**src/rtl/mem_addr_gen.sv**
```systemverilog
`default_nettype none
// ============================================================================
// Module   : mem_addr_gen
// Brief    : Filter, input-window and result pointers driving the data- and
//            result-memory addresses for the accelerator controller.
// Revision : 1.0 - initial release
// ============================================================================
module mem_addr_gen #(
  parameter int ADDR_W     = 16,
  parameter int FILT_BASE  = 0,
  parameter int FILT_WORDS = 16,
  parameter int IFMAP_BASE = 64,
  parameter int IFMAP_LEN  = 64,
  parameter int WIN        = 4,
  parameter int STRIDE     = 1,
  parameter int RES_BASE   = 0,
  parameter int RES_DEPTH  = 61
) (
  input  logic              clk,
  input  logic              rst,
  input  logic              startIn,
  input  logic              yEnIn,
  input  logic              xEnIn,
  input  logic              zEnIn,
  input  logic              dataMemAddrSelIn,
  output logic [ADDR_W-1:0] dataMemAddrOut,
  output logic [ADDR_W-1:0] resMemAddrOut,
  output logic              winEndOut,
  output logic              filtDoneOut,
  output logic              ifmapDoneOut,
  output logic              resFullOut,
  output logic              activeOut
);

  localparam logic [ADDR_W-1:0] c_filt_base  = ADDR_W'(FILT_BASE);
  localparam logic [ADDR_W-1:0] c_filt_last  = ADDR_W'(FILT_WORDS - 1);
  localparam logic [ADDR_W-1:0] c_ifmap_base = ADDR_W'(IFMAP_BASE);
  localparam logic [ADDR_W-1:0] c_ifmap_len  = ADDR_W'(IFMAP_LEN);
  localparam logic [ADDR_W-1:0] c_win        = ADDR_W'(WIN);
  localparam logic [ADDR_W-1:0] c_win_last   = ADDR_W'(WIN - 1);
  localparam logic [ADDR_W-1:0] c_stride     = ADDR_W'(STRIDE);
  localparam logic [ADDR_W-1:0] c_res_base   = ADDR_W'(RES_BASE);
  localparam logic [ADDR_W-1:0] c_res_last   = ADDR_W'(RES_DEPTH - 1);

  typedef enum logic [1:0] {
    S_IDLE   = 2'd0,
    S_ACTIVE = 2'd1,
    S_DONE   = 2'd2
  } state_t;

  state_t            r_state;
  state_t            w_state_nxt;

  logic [ADDR_W-1:0] r_y;
  logic [ADDR_W-1:0] r_wb;
  logic [ADDR_W-1:0] r_off;
  logic [ADDR_W-1:0] r_z;
  logic              r_filt_done;
  logic              r_ifmap_done;
  logic              r_res_full;

  logic              w_run;
  logic              w_y_adv;
  logic              w_x_adv;
  logic              w_z_adv;
  logic [ADDR_W-1:0] w_wb_nxt;
  logic [ADDR_W:0]   w_wb_end;
  logic              w_wb_over;

  // State register
  always_ff @(posedge clk) begin
    if (rst) begin
      r_state <= S_IDLE;
    end else begin
      r_state <= w_state_nxt;
    end
  end

  always_comb begin
    w_state_nxt = r_state;
    case (r_state)
      S_IDLE: begin
        if (startIn) w_state_nxt = S_ACTIVE;
      end
      S_ACTIVE: begin
        if (startIn) begin
          w_state_nxt = S_ACTIVE;
        end else if (r_filt_done && r_ifmap_done && r_res_full) begin
          w_state_nxt = S_DONE;
        end
      end
      S_DONE: begin
        if (startIn) w_state_nxt = S_ACTIVE;
      end
      default: w_state_nxt = S_IDLE;
    endcase
  end

  // A start in the same cycle drops any enable.
  assign w_run   = (r_state == S_ACTIVE) && !startIn;
  assign w_y_adv = w_run && yEnIn && !r_filt_done;
  assign w_x_adv = w_run && xEnIn && !r_ifmap_done;
  assign w_z_adv = w_run && zEnIn && !r_res_full;

  // One extra bit so the next window's end is compared without wrap.
  assign w_wb_nxt  = r_wb + c_stride;
  assign w_wb_end  = {1'b0, w_wb_nxt} + {1'b0, c_win};
  assign w_wb_over = w_wb_end > {1'b0, c_ifmap_len};

  always_ff @(posedge clk) begin
    if (rst || startIn) begin
      r_y          <= '0;
      r_wb         <= '0;
      r_off        <= '0;
      r_z          <= '0;
      r_filt_done  <= 1'b0;
      r_ifmap_done <= 1'b0;
      r_res_full   <= 1'b0;
    end else begin
      if (w_y_adv) begin
        if (r_y == c_filt_last) begin
          r_filt_done <= 1'b1;
        end else begin
          r_y <= r_y + 1'b1;
        end
      end
      if (w_x_adv) begin
        if (r_off != c_win_last) begin
          r_off <= r_off + 1'b1;
        end else if (w_wb_over) begin
          r_ifmap_done <= 1'b1;
        end else begin
          r_off <= '0;
          r_wb  <= w_wb_nxt;
        end
      end
      if (w_z_adv) begin
        r_z <= r_z + 1'b1;
        if (r_z == c_res_last) r_res_full <= 1'b1;
      end
    end
  end

  assign dataMemAddrOut = dataMemAddrSelIn ? (c_ifmap_base + r_wb + r_off)
                                           : (c_filt_base + r_y);
  assign resMemAddrOut  = c_res_base + r_z;
  assign winEndOut      = (r_off == c_win_last) && !r_ifmap_done;
  assign filtDoneOut    = r_filt_done;
  assign ifmapDoneOut   = r_ifmap_done;
  assign resFullOut     = r_res_full;
  assign activeOut      = (r_state == S_ACTIVE);

endmodule
`default_nettype wire

```
**config.mk**
```make
export PLATFORM = asap7
export DESIGN_NAME = mem_addr_gen
export DESIGN_NICKNAME = d
export VERILOG_FILES = /design/src/rtl/mem_addr_gen.sv
export SDC_FILE = /design/constraint.sdc
export NUM_CORES = 1
export LEC_CHECK = 0
export BUFFER_PORTS_ARGS = -buffer_cell BUFx3_ASAP7_75t_R
export CAP_MARGIN = 20
export CORE_UTILIZATION = 55
export CORNER = BC
export CTS_CLUSTER_SIZE = 30
export DETAILED_ROUTE_END_ITERATION = 8
export PLACE_DENSITY = 0.79
export SLEW_MARGIN = 30
export SYNTH_ARGS = -nofsm -noshare
export SYNTH_HDL_FRONTEND = slang
export SYNTH_SLANG_ARGS = --single-unit
```
**constraint.sdc**
```tcl
# times in ps, capacitances in fF
create_clock -name clk -period 350 [get_ports clk]
set_input_delay 35 -clock clk [delete_from_list [all_inputs] [get_ports clk]]
set_output_delay 35 -clock clk [all_outputs]
set_load 2 [all_outputs]
```
; Word-level counts from Yosys, hierarchy flattened
; Index checks and enable logic that the tools add are counted.
[word_totals]
register_bits = 69
latchBits = 0
mem_bits_rw = 0
romBits = 0
out_inout_bits = 37
n_memories = 0
[op_classes]
add_sub_neg = 7
multipliers = 0
div_mod_pow = 0
magnitude_cmp = 1
eq_ne = 9
shifts = 0
muxes = 7
bitwise = 3
reduce_logical = 24
[ops]
columns = op, count
row1 = $add A16 B1 Y16 const B, 4
row2 = $mux W16, 3
row3 = $add A16 B3 Y17 const B, 1
row4 = $gt A17 B7 Y1 const B, 1
row5 = $add A16 B16 Y16, 1
row6 = $add A7 B16 Y16 const A, 1
row7 = $eq A16 B2 Y1 const B, 1
row8 = $eq A16 B4 Y1 const B, 1
row9 = $eq A16 B6 Y1 const B, 1
row10 = $ne A16 B2 Y1 const B, 1
row11 = $logic_and A1 B1 Y1, 10
row12 = $reduce_and A2 Y1, 5
row13 = $mux W2, 3
row14 = $reduce_and A3 Y1, 2
row15 = $logic_not A1 Y1, 4
row16 = $ne A2 B1 Y1 const B, 2
row17 = $pmux W2 S2, 1
row18 = $ne A3 B2 Y1 const B, 1
row19 = $not A1 Y1, 3
row20 = $eq A2 B1 Y1 const B, 1
row21 = $eq A2 B2 Y1 const B, 1
row22 = $logic_not A2 Y1, 1
row23 = $reduce_or A2 Y1, 1
row24 = $logic_or A1 B1 Y1, 1

; Logic depth before layout (Yosys ltp)
; Gate-level depths: netlist of the first run.
[logic_depth]
ltp_word = 5
depth_mapped = 16
depth_no_buf = 15

; Worst setup path before layout of the first run
; Ideal clock, no wire load.
[synth_timing]
kind = flip-flop to output port
start = reg r_off[0]
end = out dataMemAddrOut[15]
arrival_time_ps = 357.6
t_required_ps = 315.0
setup_slack_ps = -42.6
stages_incl_launch_ff = 17
path_buffers = 1
cell_sequence = DFFHQNx1 > BUFx2 > OR2x2 > MAJx2 > NOR2x1 > FAx1 > INVx1 > FAx1 > INVx1 > AO32x1 > AO21x2 > OA211x2 > OR5x1 > AO21x1 > AO32x1 > XNOR2x1 > AO21x2
[synth_between]
elab_chain_cells = 2
[synth_lines]
columns = element, line_no
row1 = start: declaration, 56  ; logic [ADDR_W-1:0] r_off;
row2 = start signal: assignment, 129  ; r_off <= r_off + 1'b1;
row3 = $add A16 B16 Y16, 144  ; assign dataMemAddrOut = dataMemAddrSelIn ? (c_ifmap_base + r_wb + r_off)
row4 = $mux W16, 144
row5 = end: declaration, 26  ; output logic [ADDR_W-1:0] dataMemAddrOut,
; No other way between the ends.

; Worst setup path in the final report of the first run
; Same ends and word-level chain as after synthesis.

==> metrics.md, run 1 <==
| Metric | Value |
|---|---|
| Boundary Pins | `44` |
| Slew Viols, Final | `0` |
| 1st-iter DRT viols | `117` |
| Clock Latency Late Sink | `47 ps` |
| Peak VDD IR | `4.095 mV` |
| Multi-input gate area | `41.01 um^2` |
| Failing checks | `negative setup slack` |
| DRC Markers | `0` |
| Chip Width | `12.89 um` |
| Placed insts | `641` |
| Status | `finished with violations` |
| Seq. cell area | `20.12 um^2` |
| WP buf/inv | `3` |
| Critical Path Sink Type | `output port` |
| Clk buf depth | `2` |
| WP depth | `16` |
| Clk sinks | `69` |
| Post-Synthesis Cells | `520` |
| CP Class | `register to output port` |
| Setup crit start kind | `register` |
| Vias in the first global route | `4279` |
| RSZ-0062 raised after global routing | `true` |
| HP Class | `primary input to register` |
| Minimum clock period | `437.7 ps` |
| Hold wc startpoint | `rst` |
| Post-synthesis sequential area ratio | `30.83%` |
| Non-Filler Instances | `662` |
| Total wire length | `1188 um` |
| First-pass GRT wire length | `1941 um` |
| Synth Cell Area | `65.26 um^2` |
| Root Buffer Master | `BUFx4` |
| CTS clk-pin slew, worst paths | `17 ps` |
| DR vias/cell | `6.885` |
| Worst r2r src | `r_state[0]$_SDFFE_PP0P_` |
| Arrival @ worst endpoint | `403 ps` |
| CP startpoint | `r_off[0]$_SDFFE_PP0P_` |
| Yosys warns | `1` |
| H-tree depth | `3` |
| TritonCTS buffer count | `9` |
| Crit share post-route | `125.0%` |
| Post-DP HPWL | `921.4 um` |
| Tot GR Track Use | `8.974%` |
| Slew HR | `69.18%` |
| Die area | `166.2 um^2` |
| Overflow left after global routing | `0` |
| ANT cells | `0` |
| Synthesis-to-finish area growth | `12.73%` |
| CP Max Fanout | `3` |
| CP endpoint | `dataMemAddrOut[15]` |
| FF-to-FF path depth | `10` |
| Max cap viols | `0` |
| R2r endpoint | `r_y[14]$_SDFFE_PP0P_` |
| Flops & latches, synth | `69` |
| Die height | `12.89 um` |
| Core region area | `117.2 um^2` |
| PwrDens | `7194 nW/um^2` |
| Mean Syn Cell Area | `0.1255 um^2` |
| Pin slew with the least headroom to its limit | `98.62 ps` |
| GPL Wtd Cong | `0.5439` |
| Pre-CTS setup slack | `-38.80 ps` |
| Port Buf Inserts | `43` |
| Fmax | `2285 MHz` |
| Initial Util | `55.67%` |
| Async S/R FF share, synth | `0%` |
| Worst hold stages | `4` |
| Share of layout cells above drive strength 1 | `38.49%` |
| Final Skew | `3.265 ps` |
| Synth Flop Type | `DFFHQNx1` |
| Top delay family on crit path | `compound AO/OA/AOI/OAI gates` |
| Net Count, Synth | `529` |
| Final worst slack | `-87.67 ps` |
| Vias | `4558` |
| Fillers | `623` |
| Avg WL per Cell | `1.795 um` |
| CTS tree | `done` |
| Post-route ant nets | `0` |
| # nets final | `586` |
| R2r setup slk | `41 ps` |
| Largest net degree at the start of global routing | `52` |
| CP Data Required Time | `315 ps` |
| Synth cell types | `40` |
| LEAKAGE | `0.05247 uW` |
| Cell Chain, Critical Path | `OR2x2 -> MAJx2 -> NOR2x1 -> FAx1 -> INVx1 -> FAx1 -> INVx1 -> AO32x1 -> AO21x2 -> OA211x2 -> OR5x1 -> AO21x1 -> AO32x1 -> XNOR2x1 -> AO21x2 -> BUFx3` |
| Final setup fails | `9` |
| Fin. Hold Viols | `0` |
| Largest stage delay on the critical path | `39 ps` |
| DRT Pass-1 Iters | `4` |
| Site Rows | `40` |
| CP max stage cell | `DFFHQNx1` |
[state kept, by name, summed over array words and instances, names as in the netlist]
signal and cells:
ifmapDoneOut 1, r_state 2, r_z 16, resFullOut 1, filtDoneOut 1, r_y 16, r_wb 16, r_off 16
[synth_stat cells (2+ instances only)]
| library cell | instances | area, um^2 |
|---|---|---|
| DFFHQNx1 | 69 | 20.12 |
| NOR2x1 | 42 | 3.674 |
| AND3x1 | 41 | 3.587 |
| OR3x1 | 39 | 3.412 |
| INVx1 | 38 | 1.662 |
| NAND2x1 | 34 | 2.974 |
| XNOR2x2 | 33 | 5.293 |
| BUFx2 | 23 | 1.677 |
| OR2x2 | 23 | 2.012 |
| AO21x1 | 21 | 1.837 |
| AND2x2 | 19 | 1.662 |
| AND4x1 | 18 | 1.837 |
| XOR2x2 | 16 | 2.566 |
| OA21x2 | 15 | 1.531 |
| OAI21x1 | 14 | 1.633 |
| OR4x1 | 13 | 1.327 |
| AOI21x1 | 6 | 0.6998 |
| OR5x1 | 6 | 0.6998 |
| XNOR2x1 | 6 | 1.050 |
| OA211x2 | 5 | 0.5832 |
| AND5x1 | 4 | 0.4666 |
| AO32x1 | 4 | 0.4666 |
| BUFx4f | 4 | 0.4666 |
| BUFx3 | 3 | 0.2624 |
| MAJx2 | 3 | 0.3937 |
| AND3x4 | 2 | 0.4082 |
| AO21x2 | 2 | 0.2041 |
| AO31x2 | 2 | 0.4666 |
| FAx1 | 2 | 0.4082 |
| INVx2 | 2 | 0.1166 |
| NAND3x1 | 2 | 0.3208 |
[final cells by class]
class / count / area share [%]
clock buffers: 16 / 2.180
flip-flops and latches: 69 / 27.35
well taps: 80 / 3.171
inverters: 40 / 2.418
repair buffers: 77 / 9.136
multi-input cells: 380 / 55.75
[metrics by stage]
stage | utilization, % | instance area (um^2) | power, uW | setup TNS (ps) | hold slack (ps)
finish | 62.76 | 73.57 | 529.3 | -431.6 | 12.98
global route | 62.76 | 73.57 | 540.8 | -517.4 | 11.25
CTS | 62.69 | 73.48 | 529.8 | -439.8 | 1.027
detailed placement | 61.01 | 71.51 | 337.3 | -102.2 | 45.18
global placement | 61.01 | 71.51 | 337.0 | -90.66 | 45.08
floorplan | - | 65.45 | 330.9 | -63.22 | 38.60
[logic make-up after synthesis]
logic type,share of synthesized area [%]
xor+xnor,13.65
flops,30.83
fa+ha+maj,1.229
simple gates,35.39
compound gates,12.27
buf+inv,6.635
[worst min-delay path, delay by kind of cell]
family,cells,cell delay (ps)
AND/OR/NAND/NOR,1,10
buffers and inverters,3,27
[worst min-delay path by stage]
stage / to / slack (ps)
6_report: r_state[1]$_SDFFE_PP0P_ / 13
5_1_grt: r_state[1]$_SDFFE_PP0P_ / 11
4_1_cts: r_state[1]$_SDFFE_PP0P_ / 1
3_5_place_dp: r_wb[15]$_SDFFE_PP0P_ / 45
3_3_place_gp: r_wb[15]$_SDFFE_PP0P_ / 45
2_1_floorplan: r_state[1]$_SDFFE_PP0P_ / 39
[repair_timing]
action,4_1_cts,5_1_grt
resized for setup,1,1
hold buffers,0,1
pin swaps,14,6
endpoints found under the hold margin,0,1
endpoints found under the setup margin,6,9
gates cloned,0,0
setup buffers,4,1
[power by group]
group / switching [uW] / internal (uW)
logic: 16.6 / 12.0
registers: 0.856 / 297
clock network: 103 / 99.4
[layer usage]
layer / track usage (%) / vias up / routed length [um]
M2: 21.02 / 2448 / 469
M4: 2.453 / 35 / 106
M7: 0 / - / 0
M5: 2.957 / 0 / 29
M3: 17.46 / 208 / 583
M6: 0 / 0 / 0
M1: - / 1867 / -
[layout by cell type, fill, tap and decap left out, types with 3 or more instances in the layout]
cell      synthesis  routed
AOI21x1           6       6
BUFx4             0       9
XNOR2x1           6       6
NAND2x1          34      34
OR3x1            39      39
AND2x2           19      19
OR2x2            23      23
BUFx2            23       4
BUFx3             3      76
AO32x1            4       3
AO21x1           21      21
DFFHQNx1         69      69
INVx1            38      38
MAJx2             3       3
OA211x2           5       5
OR4x1            13      13
NOR2x1           42      42
OAI21x1          14      14
AND4x1           18      17
OA21x2           15      15
AND5x1            4       3
XOR2x2           16      16
XNOR2x2          33      33
OR5x1             6       6
BUFx4f            4       4
AND3x1           41      41
(Power assumes the default switching activity.)
==> run 2, diff against run 1 <==
PLACE_DENSITY = 0.76   (was 0.79)
clock period = 430 ps   (was 350 ps; I/O delays follow)
==> run 2 against run 1 <==
The run still ends with negative setup slack unresolved. Critical endpoint unchanged. Sequential cell count did not move. Largest power group unchanged. Critical path depth unchanged. Sequential power fell by 19%. Die area is the same. Non-clock buffer count decreased by 13. Setup slack gained 80 ps. Via count fell by 0.61%. Critical path type unchanged. Clock-buffer cell count shrank 1.
==> metrics.md, run 2 (synthesis gave the netlist of run 1 again) <==
| Metric | Value |
|---|---|
| Synthesis-to-finish area growth | `11.60%` |
| Clk sinks | `69 (unchanged)` |
| GPL Wtd Cong | `0.5477 (+0.70%)` |
| Total power | `479.0 uW (-9.5%)` |
| Slew Viols, Final | `0 (unchanged)` |
| Non-Filler Instances | `649 (-2.0%)` |
| Fin. Hold Viols | `0 (unchanged)` |
| CP Data Required Time | `387 ps (+72 ps)` |
| Boundary Pins | `44 (unchanged)` |
| Slew HR | `60.58% (-8.6 points)` |
| Clk buf depth | `2 (unchanged)` |
| Total wire length | `1180 um (-0.67%)` |
| DR vias/cell | `6.980 (+1.4%)` |
| Multi-input gate area | `40.84 um^2 (-0.43%)` |
| 1st-iter DRT viols | `167 (+43%)` |
| Core region area | `117.2 um^2 (unchanged)` |
| Chip Width | `12.89 um (unchanged)` |
| Final setup fails | `2 (-7)` |
| Tot GR Track Use | `8.718% (-0.26 points)` |
| PwrDens | `6578 nW/um^2 (-8.6%)` |
| # nets final | `573 (-2.2%)` |
| Initial Util | `55.67% (unchanged)` |
| CP Max Fanout | `4 (+1)` |
| H-tree depth | `3 (unchanged)` |
| LEAKAGE | `0.05110 uW (-2.6%)` |
| Die area | `166.2 um^2 (unchanged)` |
| Avg WL per Cell | `1.818 um (+1.3%)` |
| Pin slew with the least headroom to its limit | `126.1 ps (+27.52 ps)` |
| Vias | `4530 (-0.61%)` |
| Status | `finished with violations` |
| Root Buffer Master | `BUFx4` |
| Vias in the first global route | `4130 (-3.5%)` |
| DRT Pass-1 Iters | `3 (-1)` |
| Clock Latency Late Sink | `47 ps (about the same)` |
| HP Class | `primary input to register` |
| Port Buf Inserts | `43 (unchanged)` |
| Post-route ant nets | `0 (unchanged)` |
| Share of layout cells above drive strength 1 | `36.91% (-1.6 points)` |
| Final worst slack | `-7.409 ps (+80.26 ps)` |
| Arrival @ worst endpoint | `394 ps (-8 ps)` |
| Failing checks | `negative setup slack` |
| Placed insts | `621 (-3.1%)` |
| CTS tree | `done` |
| Fillers | `627 (+0.64%)` |
| CP Class | `register to output port` |
| Critical Path Sink Type | `output port` |
| ANT cells | `0 (unchanged)` |
| Final hold slack | `9.911 ps (-3.070 ps)` |
| Largest net degree at the start of global routing | `29 (-44%)` |
| CTS clk-pin slew, worst paths | `17 ps (about the same)` |
| Post-DP HPWL | `902.5 um (-2.1%)` |
| Most frequent cells in the layout | `DFFHQNx1, BUFx3, NOR2x1, AND3x1, OR3x1` |
| Most common cell after layout, fill and taps aside | `DFFHQNx1` |
| Peak VDD IR | `3.033 mV (-26%)` |
| First-pass GRT wire length | `1902 um (-2.0%)` |
| R2r setup slk | `108 ps (+67 ps)` |
| Final Skew | `3.072 ps (-0.1930 ps)` |
| Die height | `12.89 um (unchanged)` |
| Minimum clock period | `437.4 ps` |
| # hold bufs at CTS | `0 (unchanged)` |
| Site Rows | `40 (unchanged)` |
| DRC Markers | `0 (unchanged)` |
| Crit share post-route | `101.7%` |
| RSZ-0062 raised after global routing | `true` |
| Max cap viols | `0 (unchanged)` |
| Overflow left after global routing | `0 (unchanged)` |
| Fmax | `2286 MHz` |
| Seq. cell area | `20.12 um^2 (unchanged)` |
| Setup crit start kind | `register` |
| TritonCTS buffer count | `9 (unchanged)` |
-- run 2: cell types whose count changed in the layout (fill, tap and decap cells not counted) --
| cell | previous run | this run |
|---|---|---|
| AND5x1 | 3 | 4 |
| AND5x2 | 1 | 0 |
| BUFx12 | 0 | 2 |
| BUFx2 | 4 | 2 |
| BUFx24 | 0 | 1 |
| BUFx3 | 76 | 64 |
| BUFx4f | 4 | 1 |
| INVx3 | 0 | 1 |
-- run 2: final cells by class --
class | count | share of cell area, %
repair buffers | 64 | 7.688
inverters | 40 | 2.442
multi-input cells | 380 | 56.08
clock inverters | 1 | 0.1001
well taps | 80 | 3.203
flip-flops and latches | 69 | 27.63
clock buffers | 15 | 2.863
-- run 2: layer usage --
metal  vias up  routed length [um]  GRT usage [%]
M5           0                  30          2.211
M7           -                   0              0
M2        2453                 466          19.70
M4          32                  94          2.838
M6           0                   0              0
M3         205                 588          17.72
M1        1840                   -              -
-- run 2: worst max-delay path: stages, from the launching register on --
cell,delay [ps]
DFFHQNx1,40
OR2x2,18
MAJx2,18
NOR2x1,10
FAx1,20
INVx1,16
FAx1,23
INVx1,8
AO32x1,23
AO21x2,22
OA211x2,26
OR5x1,30
AO21x1,20
AO32x1,25
XNOR2x1,16
AO21x2,17
BUFx3,14
-- run 2: power breakdown --
| group | internal, uW | total [uW] | switching [uW] |
|---|---|---|---|
| clock | 124 | 213 | 88.8 |
| sequential | 242 | 242 | 0.705 |
| combinational | 9.82 | 23.4 | 13.6 |
-- run 2: what timing repair did --
| action | in CTS | in global routing |
|---|---|---|
| endpoints found under the setup margin | 3 | 5 |
| resized for setup | 0 | 2 |
| setup buffers | 8 | 5 |
| pin swaps | 21 | 11 |
-- run 2: path summary, 6_finish.rpt --
kind / cells past startpoint / endpoint / startpoint
setup reg to reg: 12 / r_off[15]$_SDFFE_PP0P_ / r_off[0]$_SDFFE_PP0P_
hold / removal: 3 / r_state[1]$_SDFFE_PP0P_ / rst
setup / recovery: 16 / dataMemAddrOut[15] / r_off[0]$_SDFFE_PP0P_
hold reg to reg: 1 / r_wb[15]$_SDFFE_PP0P_ / r_wb[15]$_SDFFE_PP0P_
-- run 2: per-stage QoR --
stage	setup TNS [ps]	utilization (%)	setup slack [ps]	area [um^2]
2_1_floorplan	0	-	29.39	65.26
3_3_place_gp	0	59.37	24.96	69.59
3_5_place_dp	0	59.37	22.39	69.59
4_1_cts	-33.26	61.80	-17.62	72.45
5_1_grt	-49.61	62.13	-22.19	72.83
6_report	-9.314	62.13	-7.409	72.83
==> run 3, diff against run 2 <==
CTS_BUF_LIST = BUFx16f_ASAP7_75t_R   (was unset)
==> run 3 against run 2 <==
The run now ends clean. Clock skew grew 0.67 ps. Sequential power is essentially flat. Setup slack improved by 11 ps. Global-route usage is 0.097 points higher. Combinational power barely moved. Critical path type unchanged. Critical endpoint unchanged. Highest routed layer unchanged.
==> metrics.md, run 3 (synthesis gave the netlist of run 1 again) <==
| Metric | Value |
|---|---|
| Status | `completed` |
| Die area | `166.2 um^2 (unchanged)` |
| Total wire length | `1188 um (+0.68%)` |
| Fin. Hold Viols | `0 (unchanged)` |
| Setup crit start kind | `register` |
| Tot GR Track Use | `8.815% (+0.097 points)` |
| Worst hold stages | `3 (unchanged)` |
| Chip Width | `12.89 um (unchanged)` |
| Overflow left after global routing | `0 (unchanged)` |
| Clk buf depth | `2 (unchanged)` |
| CTS tree | `done` |
| Post-route ant nets | `0 (unchanged)` |
| Post-DP HPWL | `902.5 um (unchanged)` |
| Final setup fails | `0 (-2)` |
| Max cap viols | `0 (unchanged)` |
| Boundary Pins | `44 (unchanged)` |
| Most common cell after layout, fill and taps aside | `DFFHQNx1` |
| Critical Path Sink Type | `output port` |
| DRT Pass-1 Iters | `3 (unchanged)` |
| # hold bufs at CTS | `0 (unchanged)` |
| Final Skew | `3.739 ps (+0.6668 ps)` |
| # nets final | `572 (-0.17%)` |
| Die height | `12.89 um (unchanged)` |
| CP Data Required Time | `387 ps (about the same)` |
| Fillers | `608 (-3.0%)` |
| Arrival @ worst endpoint | `383 ps (-11 ps)` |
| LEAKAGE | `0.05257 uW (+2.9%)` |
| Root Buffer Master | `BUFx16f` |
| DRC Markers | `0 (unchanged)` |
| Seq. cell area | `20.12 um^2 (unchanged)` |
| Peak VDD IR | `4.294 mV (+42%)` |
| RSZ-0062 raised after global routing | `true` |
| First-pass GRT wire length | `1916 um (+0.74%)` |
| CP Max Fanout | `4 (unchanged)` |
| HP Class | `primary input to register` |
| Vias in the first global route | `4168 (+0.92%)` |
| ANT cells | `0 (unchanged)` |
| Pin slew with the least headroom to its limit | `125.0 ps (-1.109 ps)` |
| Crit share post-route | `99.11% (-2.6 points)` |
| Multi-input gate area | `40.84 um^2 (unchanged)` |
| Site Rows | `40 (unchanged)` |
| CP startpoint | `r_off[0]$_SDFFE_PP0P_` |
| Fmax | `2346 MHz (+2.6%)` |
| Final hold slack | `20.71 ps (+10.80 ps)` |
| Avg WL per Cell | `1.833 um (+0.83%)` |
| Most frequent cells in the layout | `DFFHQNx1, BUFx3, NOR2x1, AND3x1, INVx1` |
| GPL Wtd Cong | `0.5477 (unchanged)` |
| Hold wc startpoint | `rst` |
| Largest net degree at the start of global routing | `29 (unchanged)` |
| Synthesis-to-finish area growth | `13.58%` |
| FF-to-FF path depth | `11 (-1)` |
| Clock Latency Late Sink | `38 ps (-9 ps)` |
| Slew HR | `60.93% (+0.35 points)` |
| CTS clk-pin slew, worst paths | `10 ps (-8 ps)` |
| TritonCTS buffer count | `9 (unchanged)` |
| CP Class | `register to output port` |
| Port Buf Inserts | `43 (unchanged)` |
| Slew Viols, Final | `0 (unchanged)` |
| Initial Util | `55.67% (unchanged)` |
| Core region area | `117.2 um^2 (unchanged)` |
| PwrDens | `8035 nW/um^2 (+22%)` |
| Vias | `4532 (+0.044%)` |
| Clk sinks | `69 (unchanged)` |
| Worst r2r src | `r_off[0]$_SDFFE_PP0P_` |
| Share of layout cells above drive strength 1 | `36.44% (-0.46 points)` |
| DR vias/cell | `6.994 (+0.20%)` |
| Final core occ | `63.23% (+1.1 points)` |
| H-tree depth | `3 (unchanged)` |
| 1st-iter DRT viols | `125 (-25%)` |
| Minimum clock period | `426.2 ps (-11.23 ps)` |
[run 3: cell types whose count changed in the layout (fill, tap and decap cells not counted)]
cell,before,now
BUFx4,9,0
BUFx2,2,0
BUFx24,1,0
BUFx4f,1,0
INVx1,38,40
BUFx12,2,0
BUFx3,64,63
BUFx16f,0,10
INVx2,2,5
[run 3: area by class of cell]
type	instances	area share [%]
clock buffers	10	4.327
multi-input cells	380	55.09
flip-flops and latches	69	27.14
inverters	40	2.400
repair buffers	63	7.435
clock inverters	6	0.4524
well taps	80	3.147
[run 3: layer usage]
| metal | GRT usage [%] | wire [um] | part of all wire [%] |
|---|---|---|---|
| M7 | 0 | 0 | 0 |
| M3 | 17.98 | 596 | 50 |
| M2 | 19.76 | 471 | 40 |
| M4 | 2.621 | 92 | 7.7 |
| M6 | 0 | 0 | 0 |
| M5 | 2.584 | 28 | 2.4 |
[run 3: what timing repair did]
action / in CTS / in global routing
pin swaps: 11 / 18
setup endpoints to repair: 1 / 3
setup buffers: 7 / 4
endpoints found under the hold margin: 0 / 0
resized for setup: 0 / 2
[run 3: where the power goes]
| part | leakage, uW | switching, uW | total, uW | internal (uW) |
|---|---|---|---|---|
| Combinational | 0.0377 | 13.6 | 23.3 | 9.74 |
| Sequential | 0.0114 | 0.708 | 245 | 245 |
| Clock | 0.00344 | 112 | 327 | 215 |
[run 3: critical path, stage by stage (launching register included)]
cell      delay, ps
DFFHQNx1         38
OR2x2            18
MAJx2            19
NOR2x1           10
FAx1             20
INVx1            16
FAx1             23
INVx1             8
AO32x1           23
AO21x2           22
OA211x2          26
OR5x1            30
AO21x1           20
AO32x1           25
XNOR2x1          16
AO21x2           17
BUFx3            14
[run 3: path summary, 6_finish.rpt]
check                       endpoint  slack (ps)
max               dataMemAddrOut[15]           4
min          r_state[1]$_SDFFE_PP0P_          21
max reg2reg   r_off[15]$_SDFFE_PP0P_         118
min reg2reg    r_wb[15]$_SDFFE_PP0P_          46
[run 3: through the flow]
stage	power, uW	std cells	setup TNS (ps)	cell area [um^2]	worst slack [ps]
5_1_grt	605.8	648	-11.73	74.12	-9.681
2_1_floorplan	269.3	520	0	65.26	29.39
3_5_place_dp	274.7	621	0	69.59	22.39
6_report	595.6	648	0	74.12	3.824
3_3_place_gp	274.5	621	0	69.59	24.96
4_1_cts	597.3	644	-6.587	73.75	-5.526
